`src/rtl/register_file_q2.sv`:
```
// register_file_q2: DEPTH x WIDTH operand register file.
// One write port, two registered read ports, per-entry valid bits and a
// one-entry-per-cycle clear sweep. While a sweep runs, writes are dropped
// and write_drop pulses for one cycle afterwards.
module register_file_q2 #(
  parameter int WIDTH  = 16,
  parameter int ADDR_W = 3
) (
  input  logic              clk,
  input  logic              reset,
  input  logic              choice,
  input  logic [ADDR_W-1:0] write_addr,
  input  logic [WIDTH-1:0]  write_port_1,
  input  logic [ADDR_W-1:0] read_addr_1,
  input  logic [ADDR_W-1:0] read_addr_2,
  input  logic              clear,
  output logic [WIDTH-1:0]  read_port_1,
  output logic [WIDTH-1:0]  read_port_2,
  output logic              read_valid_1,
  output logic              read_valid_2,
  output logic              busy,
  output logic              write_drop
);
  localparam int DEPTH = 1 << ADDR_W;
  localparam int NPORT = 2;

  typedef enum logic {IDLE, SWEEP} state_t;

  state_t                        state, state_nx;
  logic [ADDR_W-1:0]             ptr, ptr_nx;
  logic                          wr_acc, drop_nx;
  logic [DEPTH-1:0][WIDTH-1:0]   mem;
  logic [DEPTH-1:0]              vld;
  logic [NPORT-1:0][ADDR_W-1:0]  ra;
  logic [NPORT-1:0][WIDTH-1:0]   rd_q;
  logic [NPORT-1:0]              rv_q;
  logic                          drop_q;

  assign ra = {read_addr_2, read_addr_1};

  // State and sweep pointer register
  always_ff @(posedge clk) begin
    if (reset) begin
      state <= IDLE;
      ptr   <= '0;
    end else begin
      state <= state_nx;
      ptr   <= ptr_nx;
    end
  end

  // Next state, pointer advance, write accept/drop decision
  always_comb begin
    state_nx = state;
    ptr_nx   = ptr;
    wr_acc   = 1'b0;
    drop_nx  = 1'b0;
    case (state)
      IDLE: begin
        if (clear) begin
          state_nx = SWEEP;
          ptr_nx   = '0;
          drop_nx  = choice;
        end else begin
          wr_acc   = choice;
        end
      end
      SWEEP: begin
        drop_nx = choice;
        ptr_nx  = ptr + 1'b1;  // wraps to 0 after the last entry
        if (ptr == '1) state_nx = IDLE;
      end
      default: state_nx = IDLE;
    endcase
  end

  // Storage: accepted writes and sweep zeroing (never in the same cycle)
  always_ff @(posedge clk) begin
    if (reset) begin
      mem <= '0;
      vld <= '0;
    end else begin
      if (wr_acc) begin
        mem[write_addr] <= write_port_1;
        vld[write_addr] <= 1'b1;
      end
      if (state == SWEEP) begin
        mem[ptr] <= '0;
        vld[ptr] <= 1'b0;
      end
    end
  end

  // Registered read ports with write-first and sweep bypass
  always_ff @(posedge clk) begin
    if (reset) begin
      rd_q <= '0;
      rv_q <= '0;
    end else begin
      for (int p = 0; p < NPORT; p++) begin
        if (wr_acc && write_addr == ra[p]) begin
          rd_q[p] <= write_port_1;
          rv_q[p] <= 1'b1;
        end else if (state == SWEEP && ra[p] == ptr) begin
          rd_q[p] <= '0;
          rv_q[p] <= 1'b0;
        end else begin
          rd_q[p] <= mem[ra[p]];
          rv_q[p] <= vld[ra[p]];
        end
      end
    end
  end

  // Dropped-write pulse
  always_ff @(posedge clk) begin
    if (reset) drop_q <= 1'b0;
    else       drop_q <= drop_nx;
  end

  assign read_port_1  = rd_q[0];
  assign read_port_2  = rd_q[1];
  assign read_valid_1 = rv_q[0];
  assign read_valid_2 = rv_q[1];
  assign busy         = (state == SWEEP);
  assign write_drop   = drop_q;
endmodule

```
`config.mk`:
```
export PLATFORM = ihp-sg13g2
export DESIGN_NAME = register_file_q2
export DESIGN_NICKNAME = d
export VERILOG_FILES = /design/src/rtl/register_file_q2.sv
export SDC_FILE = /design/constraint.sdc
export NUM_CORES = 1
export LEC_CHECK = 0
export ABC_AREA = 1
export BUFFER_PORTS_ARGS = -buffer_cell sg13g2_buf_2
export CORE_MARGIN = 20
export CORE_UTILIZATION = 55
export CTS_CLUSTER_SIZE = 5
export DETAILED_ROUTE_END_ITERATION = 8
export HOLD_SLACK_MARGIN = 0.1
export PLACE_DENSITY_LB_ADDON = 0.3
export SKIP_LAST_GASP = 1
export SLEW_MARGIN = 10
export SYNTH_ARGS = -nofsm -noshare
export SYNTH_HDL_FRONTEND = slang
export SYNTH_SLANG_ARGS = --single-unit
```
`constraint.sdc`:
```
create_clock -name clk -period 1.21 [get_ports clk]
set_input_delay 0.3025 -clock clk [delete_from_list [all_inputs] [get_ports clk]]
set_output_delay 0.3025 -clock clk [all_outputs]
set_load 0.05 [all_outputs]
```
# Word level (Yosys, flattened, before mapping)

Cells that the tools add are included.

Word-level logic and storage cells: 80
Register bits: 175
Input bits: 29
Output and inout bits: 36

Equality and inequality tests: 6
Mux-type cells: 40
$add $sub $neg: 1
Magnitude comparators: 6
Bitwise operators: 6
Reductions and logical operators: 6

Operators by type and width:

| operator              | number |
|---|---|
| $mux W128             | 3 |
| $and A128 B128 Y128   | 1 |
| $bwmux W128           | 1 |
| $mux W16              | 8 |
| $not A128 Y128        | 1 |
| $bmux W16 S3          | 2 |
| $demux W16 S3         | 2 |
| $mux W8               | 3 |
| $lt A3 B4 Y1 const B  | 4 |
| $mux W1               | 13 |
| $eq A3 B3 Y1          | 4 |
| $and A8 B8 Y8         | 1 |
| $not A8 Y8            | 1 |
| $or A8 B8 Y8          | 1 |
| $bmux W1 S3           | 2 |
| $demux W1 S3          | 2 |
| $ge A3 B1 Y1 const B  | 2 |
| $logic_and A1 B1 Y1   | 6 |
| $pmux W3 S2           | 1 |
| $pmux W1 S2           | 2 |
| $add A3 B1 Y3 const B | 1 |
| $eq A3 B3 Y1 const B  | 1 |
| $mux W3               | 1 |
| $ne A2 B2 Y1 const B  | 1 |
| $not A1 Y1            | 1 |

# Logic depth before layout (Yosys ltp)

Gate-level depths: netlist of the first run.

Word-level depth: 9
Depth in mapped cells: 12
Depth with buffers taken out: 8

# Worst setup path after synthesis of the first run

OpenSTA, ideal clock, no wires.

Kind: flip-flop to flip-flop
From: register state (netlist: busy)
To: register rd_q (netlist bit read_port_1[10])
Path buffers: 2
Period minus slack after synthesis: 1,197 ps
Setup time: 121 ps
Required time: 1,089 ps
Stages on the path, launching flop included: 9
Arrival: 1,077 ps
Slack: 13 ps
Cells stage by stage: dfrbpq_1 nor3_2 nand2_2 nor3_2 buf_8 nor2_2 buf_16 nand2_2 a21oi_2

Longest elaborated chain between the ends: 3
Elaborated cells on any way between the ends: 5
Those cells by class: mux: 3; reduce/logical: 2

RTL lines:

| element                                                | line     | RTL |
|---|---|---|
| start, declared                                        | 29       | `state_t state, state_nx;` |
| start signal, assigned                                 | 47       | `state <= state_nx;` |
| $logic_and A1 B1 Y1 / $mux W1 (equally long branches)  | 104, 58  |  |
| $mux W16 / $logic_and A1 B1 Y1 (equally long branches) | 104, 101 |  |
| $mux W16 *                                             | 101      | `if (wr_acc && write_addr == ra[p]) begin` |
| end signal, assigned by index                          | 102      | `rd_q[p] <= write_port_1;` |
| end signal, assigned by index                          | 108      | `rd_q[p] <= mem[ra[p]];` |
| end, declared                                          | 35       | `logic [NPORT-1:0][WIDTH-1:0] rd_q;` |

Mark *: on every way between the ends. The rest lies on a longest branch, timed or not.
A chain may end at the register's enable or synchronous reset.

# Worst setup path after layout of the first run

From: register state (netlist: busy)
To: register mem[123] (netlist name)

Longest elaborated chain between the ends: 5

RTL lines:

| element                       | line | RTL |
|---|---|---|
| $mux W1                       | 58   | `case (state)` |
| $mux W128                     | 83   | `if (wr_acc) begin` |
| $mux W128                     | 79   | `if (reset) begin` |
| $and A128 B128 Y128 (no line) | n/a  |  |
| $mux W128 *                   | 87   | `if (state == SWEEP) begin` |
| end signal, assigned by index | 84   | `mem[write_addr] <= write_port_1;` |
| end, declared                 | 32   | `logic [DEPTH-1:0][WIDTH-1:0] mem;` |

Mark *: on every way between the ends. The rest lies on a longest branch, timed or not. The select of a mux whose other input is x is not followed.

==> key figures, run 1 <==
Yosys
  • Mean Syn Cell Area: between 10 and 15 um^2
  • Seq cells post-synth: 175
  • Yosys warnings: 1
  • Post-Synthesis Cells: 1423
  • Cell area after synthesis: 19000 um^2
  • Netlist cell types: 26
  • Register area share after synthesis: around 45%

Clocking
  • Skew-Pair Late Insertion Delay: just under 400 ps
  • Clock-pin transition on the worst setup and hold timing paths: 30 ps
  • Clk sink count: approximately 180
  • Clk buf depth: 3
  • CTS Buf Count: 49
  • H-tree depth: 5
  • Clock root cell: buf_8
  • CTS tree: done

Placed design
  • Dpl hpwl: 36000 um
  • IO buf count: 64
  • RePlAce Congestion: 0.513
  • Placed cell areas: 22400 um^2

Pwr
  • VDD IR max: about 28000 uV
  • Standby leakage power: 756 nW
  • Pwr Density: between 600 and 700 nW/um^2
  • Pwr Total: around 16 mW

Global routing
  • Antenna violations before repair: 0
  • GRT Total Usage: 12.1%
  • First-pass GRT wire length: about 70000 um
  • Global route overflow: 0
  • Number of global-route vias before repair: slightly above 10000
  • Pin count of the biggest net entering global routing: 17

Die
  • Die H: 226 um
  • I/O pins: 65
  • Die Width: 226 um
  • Core Box Area: 33700 um^2
  • Row cnt: 48
  • Initial Utilization: 56.5%
  • Well-tap cell count: 0
  • Die ar.: 51100 um^2

Job
  • Number of max-cap violations: 0

Cells and area
  • Area delta synth->final: 27.6%
  • Layout Nets: around 1900
  • Antenna Cells: 0
  • Design area: 24300 um^2
  • Share of cells above drive strength 1: 16.5%
  • Fillers: approximately 1600

Drt
  • Drt via density: just under 6
  • 1st-iter DRT viols: 831
  • Drt first pass iters: 5
  • Via count: between 10000 and 15000
  • DR WL/cell: between 20 and 30 um
  • Drt total wl: 46700 um
  • Routed Antenna Nets: 0
  • Post-route DRC: 0

Worst setup path
  • Reg-to-reg slack, setup: 20 ps
  • Worst EP arrival: ~1500 ps
  • Data required, critical path: 1480 ps
  • Setup crit end kind: flop
  • CP Class: reg -> reg
  • Worst Reg-to-Reg Cells: 9
  • Worst Setup Start Kind: flop
  • Max FO, Critical Path: 8

Timing
  • Skew final: ~26 ps
  • Fmax: 838 MHz
  • Setup Viol. Count Final: 0
  • Max-slew violations: 0
  • Slew @ Worst Pin: 235 ps
  • Max-fanout violation count: 1
  • Rel. slew slack: 90.6%
  • Hold Fails Final Rpt: 0
  • Min Tclk post-route: 1190 ps
  • Tcrit/Tclk final: roughly 99%
  • RSZ-0062 raised after global routing: yes

Worst hold path
  • Hold Path Class: in -> reg
  • Worst hold path depth: 3

Status
  • Status: finished, violations left
  • Failing checks: max-fanout violations
[report_power, final]
group | internal (mW) | total (mW) | switching [mW]
Clock | 3.97 | 5.95 | 1.98
Combinational | 0.583 | 1.58 | 1.00
Sequential | 8.03 | 8.07 | 0.0421
Total | 12.6 | 15.6 | 3.03
[state kept, by name, summed over array words and instances (netlist names)]
| signal | cells |
|---|---|
| busy | 1 |
| mem | 128 |
| ptr | 3 |
| read_port_1 | 16 |
| read_port_2 | 16 |
| rv_q | 2 |
| vld | 8 |
| write_drop | 1 |
[final timing paths]
check                startpoint                  end
max reg2reg     busy$_SDFF_PP0_  mem[123]$_SDFF_PP0_
max             busy$_SDFF_PP0_  mem[123]$_SDFF_PP0_
min reg2reg  mem[55]$_SDFF_PP0_   mem[55]$_SDFF_PP0_
min            write_port_1[13]   mem[77]$_SDFF_PP0_
[worst max-delay path, stage by stage, from the launching register on]
cell and delay (ps):
dfrbpq_2 190, buf_2 80, nor3_2 140, buf_8 120, nand3_1 120, buf_4 130
buf_8 80, buf_8 80, o21ai_1 90, a21oi_1 50
[cell usage after synthesis (all sizes together)]
cell type	instances	area share, %
a21o	1	0.067
a21oi	179	8.8
a221oi	1	0.076
buf	135	7.9
dfrbpq	175	45
inv	161	4.7
nand2	350	14
nand2b	1	0.048
nand3	101	4.8
nor2	68	2.6
nor2b	5	0.24
nor3	7	0.41
o21ai	227	11
tiehi	1	0.038
xnor2	3	0.23
xor2	8	0.61
[repair_timing]
action / in CTS / in global routing
hold buffers: 0 / 5
endpoints found under the setup margin: 45 / 34
resized for setup: 6 / 21
hold endpoints to repair: 0 / 6
setup buffers: 4 / 3
pin swaps: 2 / 4
[final cells by class]
| cell class | instances | area (um^2) | area share (%) |
|---|---|---|---|
| tie cells | 175 | 1270 | 5.23 |
| flip-flops and latches | 175 | 8570 | 35.3 |
| inverters | 161 | 887 | 3.65 |
| clock inverters | 15 | 81.6 | 0.336 |
| repair buffers | 314 | 3880 | 16.0 |
| multi-input cells | 951 | 8080 | 33.3 |
| clock buffers | 49 | 1500 | 6.20 |
[cells in the final DEF, fill, tap and decap left out]
master	Yosys	layout
dlygate4sd3_1	0	5
a21oi_2	10	10
xor2_1	8	8
nor2_2	2	7
nand2b_1	1	1
dfrbpq_1	175	174
nor3_2	2	2
nand3_1	101	101
nor2b_1	5	3
buf_1	39	92
tiehi	1	175
inv_2	3	3
a221oi_1	1	1
inv_4	1	1
nor2_1	66	61
inv_1	157	172
a21o_1	1	1
o21ai_1	227	227
nand2_1	339	338
buf_8	10	91
dfrbpq_2	0	1
xnor2_1	3	3
a21oi_1	169	169
buf_2	59	112
buf_4	25	45
buf_16	2	18
nor2b_2	0	2
nand2_2	11	12
nor3_1	5	5
[cell families after synthesis]
family                    Yosys count  synth area share, %
and+or+nand+nor                   532                 21.7
AOI/OAI and AO/OA                 408                 19.8
buffers and inverters             296                 12.6
DFF                               175                 45.1
xor gates and xnor gates           11                0.839
other                               1               0.0381
[per-stage QoR]
stage / setup TNS, ps / std cells / hold WS (ps) / util [%] / setup slack (ps)
floorplan: 0 / 1597 / 276 / - / 12.9
global placement: -15710 / 1765 / 288 / 66.5 / -186
detailed placement: -18440 / 1765 / 293 / 66.5 / -207
CTS: 0 / 1833 / 104 / 71.4 / 3.61
global route: -246 / 1840 / 111 / 72.0 / -46.2
finish: 0 / 1840 / 144 / 72.0 / 16.6
[metal layers]
metal | vias to the layer above | wire [um] | GRT usage, %
Metal5 | - | 86 | 0
Metal4 | 8 | 4000 | 0.653
Metal3 | 566 | 19800 | 18.5
Metal2 | 4821 | 22800 | 30.7
Metal1 | 5350 | - | -
No activity file was read; power rests on OpenSTA's default activity.
==> run 2: changes to the inputs <==
--- a/config.mk
+++ b/config.mk
@@ -8,7 +8,7 @@
 export ABC_AREA = 1
 export BUFFER_PORTS_ARGS = -buffer_cell sg13g2_buf_2
 export CORE_MARGIN = 20
-export CORE_UTILIZATION = 55
+export CORE_UTILIZATION = 37
 export CTS_CLUSTER_SIZE = 5
 export DETAILED_ROUTE_END_ITERATION = 8
 export HOLD_SLACK_MARGIN = 0.1
==> run 2 against run 1 <==
  * Critical endpoint is now read_port_1[11]$_SDFF_PP0_
  * Sequential cell count did not move
  * Critical path depth fell by 1
  * Sequential power barely moved
  * Routed wire length rose by 4.5%
  * Clock skew fell by 14 ps
  * Critical path type unchanged
  * Register-to-register slack improved by 60 ps
  * Worst setup slack improved by 57 ps
  * Clock-buffer cell count did not move
  * The flow still finishes with violations (max-fanout violations)
  * First-iteration DRC count fell by 25%
  * Die area rose by 39%
  * Global-route usage fell by 3.1 points
  * Non-clock buffer count fell by 7
==> key figures, run 2 (synthesis results as in run 1) <==
Cells and area
  • Layout Nets: 1849 (was 1856)
  • Antenna Cells: 0 (unchanged)
  • FF+latch area: 8580 um^2 (was 8570 um^2)
  • Fillers: 3054 (was 1611)
  • Share of cells above drive strength 1: 16.5% (about the same)
  • Max FFs per register: 128 (unchanged)
  • Commonest non-fill, non-tap cell in the layout: nand2_1 (unchanged)
  • Fin cells: 1833 (was 1840)
  • Most frequent cells in the layout: 339 x nand2_1, 227 x o21ai_1, 175 x tiehi, 173 x dfrbpq_1, 172 x inv_1 (was 338 x nand2_1, 227 x o21ai_1, 175 x tiehi, 174 x dfrbpq_1, 172 x inv_1)
  • Area delta synth->final: 28.0% (was 27.6%)
  • Multi-input gate area: 8080 um^2 (about the same)
  • Top reg by flops: mem (unchanged)
  • Design area: 24400 um^2 (was 24300 um^2)

Timing
  • Setup Viol. Count Final: 0 (unchanged)
  • Fmax: 880 MHz (was 838 MHz)
  • Max-slew violations: 0 (unchanged)
  • Skew final: 12.7 ps (was 26.5 ps)
  • Min Tclk post-route: 1140 ps (was 1190 ps)
  • Hold Fails Final Rpt: 0 (unchanged)
  • Setup TNS: 0 ps (unchanged)
  • Tcrit/Tclk final: 93.9% (was 98.6%)
  • RSZ-0062 raised after global routing: yes (unchanged)
  • Max-fanout violation count: 1 (unchanged)
  • Worst setup slack after layout: 73.4 ps (was 16.6 ps)
  • Rel. slew slack: 89.6% (was 90.6%)
  • Fin Hold WS: 131 ps (was 144 ps)
  • Slew @ Worst Pin: 262 ps (was 235 ps)

Clocking
  • Clock-pin transition on the worst setup and hold timing paths: 30 ps (about the same)
  • Skew-Pair Late Insertion Delay: 380 ps (was 390 ps)
  • Clock root cell: buf_8 (unchanged)
  • Clk sink count: 175 (unchanged)
  • CTS tree: done (unchanged)
  • CTS Buf Count: 49 (unchanged)
  • Cts hold-fix bufs: 0 (unchanged)
  • Clk buf depth: 3 (unchanged)
  • H-tree depth: 5 (unchanged)

Drt
  • Drt first pass iters: 4 (was 5)
  • Metal2 WL: 24400 um (was 22800 um)
  • Drt via density: 5.71 (was 5.84)
  • Via count: 10500 (was 10700)
  • Routed Antenna Nets: 0 (unchanged)
  • DR WL/cell: 26.6 um (was 25.4 um)
  • Metal4 WL: 2160 um (was 4000 um)
  • Post-route DRC: 0 (unchanged)
  • Drt total wl: 48800 um (was 46700 um)
  • 1st-iter DRT viols: 625 (was 831)
  • DR WL Metal3: 22200 um (was 19800 um)

Status
  • Failing checks: max-fanout violations (unchanged)
  • Status: finished, violations left (unchanged)

Die
  • Die H: 267 um (was 226 um)
  • Core Box Area: 50500 um^2 (was 33700 um^2)
  • Row cnt: 59 (was 48)
  • I/O pins: 65 (unchanged)
  • Die ar.: 71200 um^2 (was 51100 um^2)
  • Die Width: 267 um (was 226 um)
  • Well-tap cell count: 0 (unchanged)
  • Initial Utilization: 37.7% (was 56.5%)

Pwr
  • Pwr Density: 643 nW/um^2 (about the same)
  • VDD IR max: 18000 uV (was 27900 uV)
  • Standby leakage power: 1780 nW (was 756 nW)

Placed design
  • Placed cell areas: 22600 um^2 (was 22400 um^2)
  • Place WS: -288 ps (was -207 ps)
  • Dpl hpwl: 38100 um (was 36000 um)
  • Placed cells: 1765 (unchanged)
  • IO buf count: 64 (unchanged)
  • RePlAce Congestion: 0.518 (was 0.513)

Global routing
  • Pin count of the biggest net entering global routing: 17 (unchanged)
  • Number of global-route vias before repair: 10200 (was 10300)
  • Antenna violations before repair: 0 (unchanged)
  • GRT Total Usage: 9.02% (was 12.1%)
  • First-pass GRT wire length: 74100 um (was 71600 um)
  • Global route overflow: 0 (unchanged)

Worst setup path
  • Data required, critical path: 1460 ps (was 1480 ps)
  • CP Class: reg -> reg (unchanged)
  • Setup crit end kind: flop (unchanged)
  • Worst Setup Start Kind: flop (unchanged)
  • Max FO, Critical Path: 8 (unchanged)
  • Worst EP arrival: 1390 ps (was 1460 ps)

Job
  • Number of max-cap violations: 0 (unchanged)

Worst hold path
  • Hold Path Class: in -> reg (unchanged)
run 2: changes by cell type in the layout (fill, tap and decap cells not counted), sizes merged:
cell	delta
buf	-2
dlygate4sd3	-5
run 2: path summary, 6_finish.rpt:
| path | from | to | slack (ps) | cells after the start |
|---|---|---|---|---|
| worst max-delay path | busy$_SDFF_PP0_ | read_port_1[11]$_SDFF_PP0_ | 70 | 8 |
| worst min-delay path | write_port_1[6] | read_port_1[6]$_SDFF_PP0_ | 130 | 3 |
| worst max register to register | busy$_SDFF_PP0_ | read_port_1[11]$_SDFF_PP0_ | 70 | 8 |
| worst min register to register | mem[49]$_SDFF_PP0_ | mem[49]$_SDFF_PP0_ | 300 | 2 |
run 2: what timing repair did:
action,CTS,global route
setup endpoints to repair,38,139
setup buffers,2,2
pin swaps,0,4
resized for setup,1,17
run 2: metrics by stage:
step | util [%] | total power, mW
after floorplan | - | 9.08
after global placement | 44.8 | 9.69
after detailed placement | 44.8 | 9.71
after CTS | 48.0 | 15.7
after global routing | 48.2 | 16.1
final | 48.2 | 15.7
run 2: cell type report:
cell class,count,share of cell area (%)
sequential,175,35.2
multi-input combinational,951,33.2
timing repair buffer,307,16.3
clock buffer,49,6.17
tie,175,5.21
inverter,161,3.64
clock inverter,15,0.335
run 2: report_power, final:
part	total, mW	switching [mW]	internal (mW)
registers	8.07	0.0428	8.03
clock network	5.99	2.02	3.96
logic	1.60	1.00	0.598
run 2: critical path, stage by stage, from the launching register on:
cell and delay, ps:
dfrbpq_2 210, nor3_2 140, nand2_2 80, nor3_2 200
nor2_2 100, buf_8 110, buf_8 80, nand2_2 40
a21oi_2 40
run 2: metal layers:
| metal | GRT usage, % | up-vias | part of all wire (%) |
|---|---|---|---|
| Metal1 | - | 5355 | - |
| Metal2 | 21.8 | 4749 | 50 |
| Metal3 | 14.8 | 358 | 45 |
| Metal4 | 0.241 | 8 | 4.4 |
| Metal5 | 0 | - | 0.049 |
==> run 3: changes to the inputs <==
--- a/config.mk
+++ b/config.mk
@@ -7,14 +7,16 @@
 export LEC_CHECK = 0
 export ABC_AREA = 1
 export BUFFER_PORTS_ARGS = -buffer_cell sg13g2_buf_2
+export CAP_MARGIN = 20
 export CORE_MARGIN = 20
 export CORE_UTILIZATION = 37
 export CTS_CLUSTER_SIZE = 5
 export DETAILED_ROUTE_END_ITERATION = 8
 export HOLD_SLACK_MARGIN = 0.1
 export PLACE_DENSITY_LB_ADDON = 0.3
+export REMOVE_ABC_BUFFERS = 1
 export SKIP_LAST_GASP = 1
-export SLEW_MARGIN = 10
+export SLEW_MARGIN = 20
 export SYNTH_ARGS = -nofsm -noshare
 export SYNTH_HDL_FRONTEND = slang
 export SYNTH_SLANG_ARGS = --single-unit
==> run 3 against run 2 <==
  * The flow still finishes with violations (max-fanout violations)
  * Critical path depth is the same
  * Fmax shrank 3.3%
  * Sequential share of layout area fell by 0.11 points
  * Clock power about the same
  * Highest routed layer unchanged
  * Via count decreased by 1.5%
  * Worst setup slack worse by 38 ps
  * Sequential power barely moved
  * Clock skew up 17 ps
==> key figures, run 3 (synthesis results as in run 1) <==
Status
  • Status: finished, violations left (unchanged)
  • Failing checks: max-fanout violations (unchanged)

Cells and area
  • Top reg by flops: mem (unchanged)
  • Layout Nets: 1858 (was 1849)
  • Share of cells above drive strength 1: 16.9% (was 16.5%)
  • Commonest non-fill, non-tap cell in the layout: nand2_1 (unchanged)
  • Fin cells: 1842 (was 1833)
  • Most frequent cells in the layout: 336 x nand2_1, 227 x o21ai_1, 175 x tiehi, 172 x dfrbpq_1, 169 x inv_1 (was 339 x nand2_1, 227 x o21ai_1, 175 x tiehi, 173 x dfrbpq_1, 172 x inv_1)
  • Fillers: 3064 (was 3054)
  • Max FFs per register: 128 (unchanged)
  • Antenna Cells: 0 (unchanged)
  • Area delta synth->final: 28.5% (was 28.0%)

Die
  • Core Box Area: 50500 um^2 (unchanged)
  • I/O pins: 65 (unchanged)
  • Well-tap cell count: 0 (unchanged)
  • Row cnt: 59 (unchanged)
  • Die ar.: 71200 um^2 (unchanged)
  • Die H: 267 um (unchanged)
  • Initial Utilization: 37.7% (unchanged)
  • Die Width: 267 um (unchanged)

Drt
  • Drt total wl: 48500 um (was 48800 um)
  • Drt via density: 5.60 (was 5.71)
  • Drt first pass iters: 5 (was 4)
  • DR WL Metal3: 21200 um (was 22200 um)
  • Routed Antenna Nets: 0 (unchanged)
  • 1st-iter DRT viols: 602 (was 625)
  • Via count: 10300 (was 10500)
  • Metal4 WL: 2410 um (was 2160 um)
  • Metal2 WL: 24800 um (was 24400 um)
  • Post-route DRC: 0 (unchanged)
  • DR WL/cell: 26.3 um (was 26.6 um)

Worst setup path
  • CP Class: reg -> reg (unchanged)
  • Worst Setup Start Kind: flop (unchanged)
  • Critical R2R Launch: busy$_SDFF_PP0_ (unchanged)
  • Crit path buffers/inverters: 2 (unchanged)
  • Worst EP arrival: 1440 ps (was 1390 ps)
  • Delay-heaviest family, CP: simple AND/OR/NAND/NOR gates (unchanged)
  • Levels on crit path: 8 (unchanged)
  • CP endpoint: read_port_1[14]$_SDFF_PP0_ (was read_port_1[11]$_SDFF_PP0_)
  • CP peak stage delay: 200 ps (was 210 ps)
  • Crit path cell chain: nor3_2 -> nand2_2 -> nor3_2 -> nor2_2 -> buf_8 -> buf_4 -> nand2_2 -> a21oi_2 (was nor3_2 -> nand2_2 -> nor3_2 -> nor2_2 -> buf_8 -> buf_8 -> nand2_2 -> a21oi_2)
  • Data required, critical path: 1470 ps (was 1460 ps)
  • Reg2reg end: read_port_1[14]$_SDFF_PP0_ (was read_port_1[11]$_SDFF_PP0_)
  • Max FO, Critical Path: 5 (was 8)
  • Setup crit end kind: flop (unchanged)
  • Critical path origin: busy$_SDFF_PP0_ (unchanged)
  • Worst Reg-to-Reg Cells: 8 (unchanged)
  • Crit-path slowest cell: dfrbpq_2 (unchanged)
  • Reg-to-reg slack, setup: 40 ps (was 70 ps)

Job
  • Number of max-cap violations: 0 (unchanged)

Global routing
  • Busiest grt layer: Metal2 (unchanged)
  • Global route overflow: 0 (unchanged)
  • Metal4 GRT Util: 0.0241% (was 0.241%)
  • GR Util Metal2: 22.3% (was 21.8%)
  • GRT Total Usage: 8.92% (was 9.02%)
  • Number of global-route vias before repair: 10100 (was 10200)
  • Antenna violations before repair: 0 (unchanged)
  • First-pass GRT wire length: 73100 um (was 74100 um)
  • Pin count of the biggest net entering global routing: 17 (unchanged)
  • Global Route Metal3 Usage: 14.2% (was 14.8%)

Clocking
  • CTS tree: done (unchanged)
  • Clock root cell: buf_8 (unchanged)
  • CTS Buf Count: 49 (unchanged)
  • Clk buf depth: 3 (unchanged)
  • Skew-Pair Late Insertion Delay: 390 ps (was 380 ps)
  • Clk sink count: 175 (unchanged)
  • Clock-pin transition on the worst setup and hold timing paths: 30 ps (about the same)
  • H-tree depth: 5 (unchanged)

Placed design
  • Placed cells: 1762 (was 1765)
  • Dpl hpwl: 37200 um (was 38100 um)
  • IO buf count: 64 (unchanged)
  • RePlAce Congestion: 0.490 (was 0.518)
  • Place WS: -204 ps (was -288 ps)

Timing
  • Tcrit/Tclk final: 97.1% (was 93.9%)
  • Max-fanout violation count: 1 (unchanged)
  • Rel. slew slack: 91.4% (was 89.6%)
  • RSZ-0062 raised after global routing: yes (unchanged)
  • Setup Viol. Count Final: 0 (unchanged)
  • Skew final: 30.2 ps (was 12.7 ps)
  • Slew @ Worst Pin: 216 ps (was 262 ps)
  • Hold Fails Final Rpt: 0 (unchanged)
  • Min Tclk post-route: 1170 ps (was 1140 ps)
  • Worst setup slack after layout: 35.1 ps (was 73.4 ps)
  • Max-slew violations: 0 (unchanged)
  • Fmax: 851 MHz (was 880 MHz)

Pwr
  • Pwr Density: 640 nW/um^2 (was 643 nW/um^2)
  • Standby leakage power: 1770 nW (was 1780 nW)
  • VDD IR max: 15600 uV (was 18000 uV)

Worst hold path
  • Hold Path Class: in -> reg (unchanged)
-- run 3: cell types whose count changed in the layout (fill, tap and decap cells not counted), moves of 2 or more --
cell	change
inv_1	-3
dlygate4sd3_1	+7
buf_2	+3
nor2_1	-5
buf_1	+7
inv_2	+3
nand2_1	-3
buf_8	-11
nand2_2	+3
nor2_2	+5
buf_16	+2
-- run 3: area by class of cell --
cell class / instances / area [um^2] / area share (%)
Timing Repair Buffer: 316 / 4000 / 16.4
Inverter: 161 / 893 / 3.65
Multi-Input combinational cell: 951 / 8110 / 33.2
Tie cell: 175 / 1270 / 5.20
Clock inverter: 15 / 81.6 / 0.334
Clock buffer: 49 / 1500 / 6.15
Sequential cell: 175 / 8580 / 35.1
-- run 3: tightest hold or removal path, cell delays in order --
cell     delay, ps
buf_2           70
nand2_1         40
a21oi_1         60
-- run 3: worst min-delay path by stage --
stage | slack [ps] | from | depth (start not counted) | to
2_1_floorplan | 280 | mem[62]$_SDFF_PP0_ | 2 | mem[62]$_SDFF_PP0_
4_1_cts | 100 | write_port_1[11] | 3 | read_port_2[11]$_SDFF_PP0_
6_report | 130 | write_port_1[11] | 3 | read_port_2[11]$_SDFF_PP0_
3_5_place_dp | 290 | mem[102]$_SDFF_PP0_ | 2 | mem[102]$_SDFF_PP0_
3_3_place_gp | 290 | mem[28]$_SDFF_PP0_ | 2 | mem[28]$_SDFF_PP0_
5_1_grt | 120 | write_port_1[1] | 3 | mem[113]$_SDFF_PP0_
-- run 3: layer usage --
layer / vias to the layer above / share of wire, %
Metal1: 5357 / -
Metal2: 4579 / 51
Metal3: 366 / 44
Metal4: 7 / 5.0
Metal5: - / 0.17
-- run 3: report_power, final --
part	total, mW	switching, mW	internal (mW)
combinational	1.62	1.00	0.612
sequential	8.07	0.0403	8.03
clock	5.97	2.00	3.97
-- run 3: what timing repair did --
item,CTS,global route
endpoints found under the hold margin,1,15
gates resized for setup,9,25
hold buffers,1,6
pin swaps,1,13
endpoints found under the setup margin,51,120
setup buffers,1,9
-- run 3: metrics by stage --
stage	TNS (ps)	power, mW	area, um^2	hold WS (ps)	utilization (%)
floorplan	-83230	8.86	18800	278	-
global placement	-13030	9.66	22500	292	44.5
detailed placement	-13190	9.68	22500	295	44.5
CTS	-6.66	15.6	24100	104	47.8
global route	-216	16.2	24400	117	48.4
finish	0	15.7	24400	134	48.4
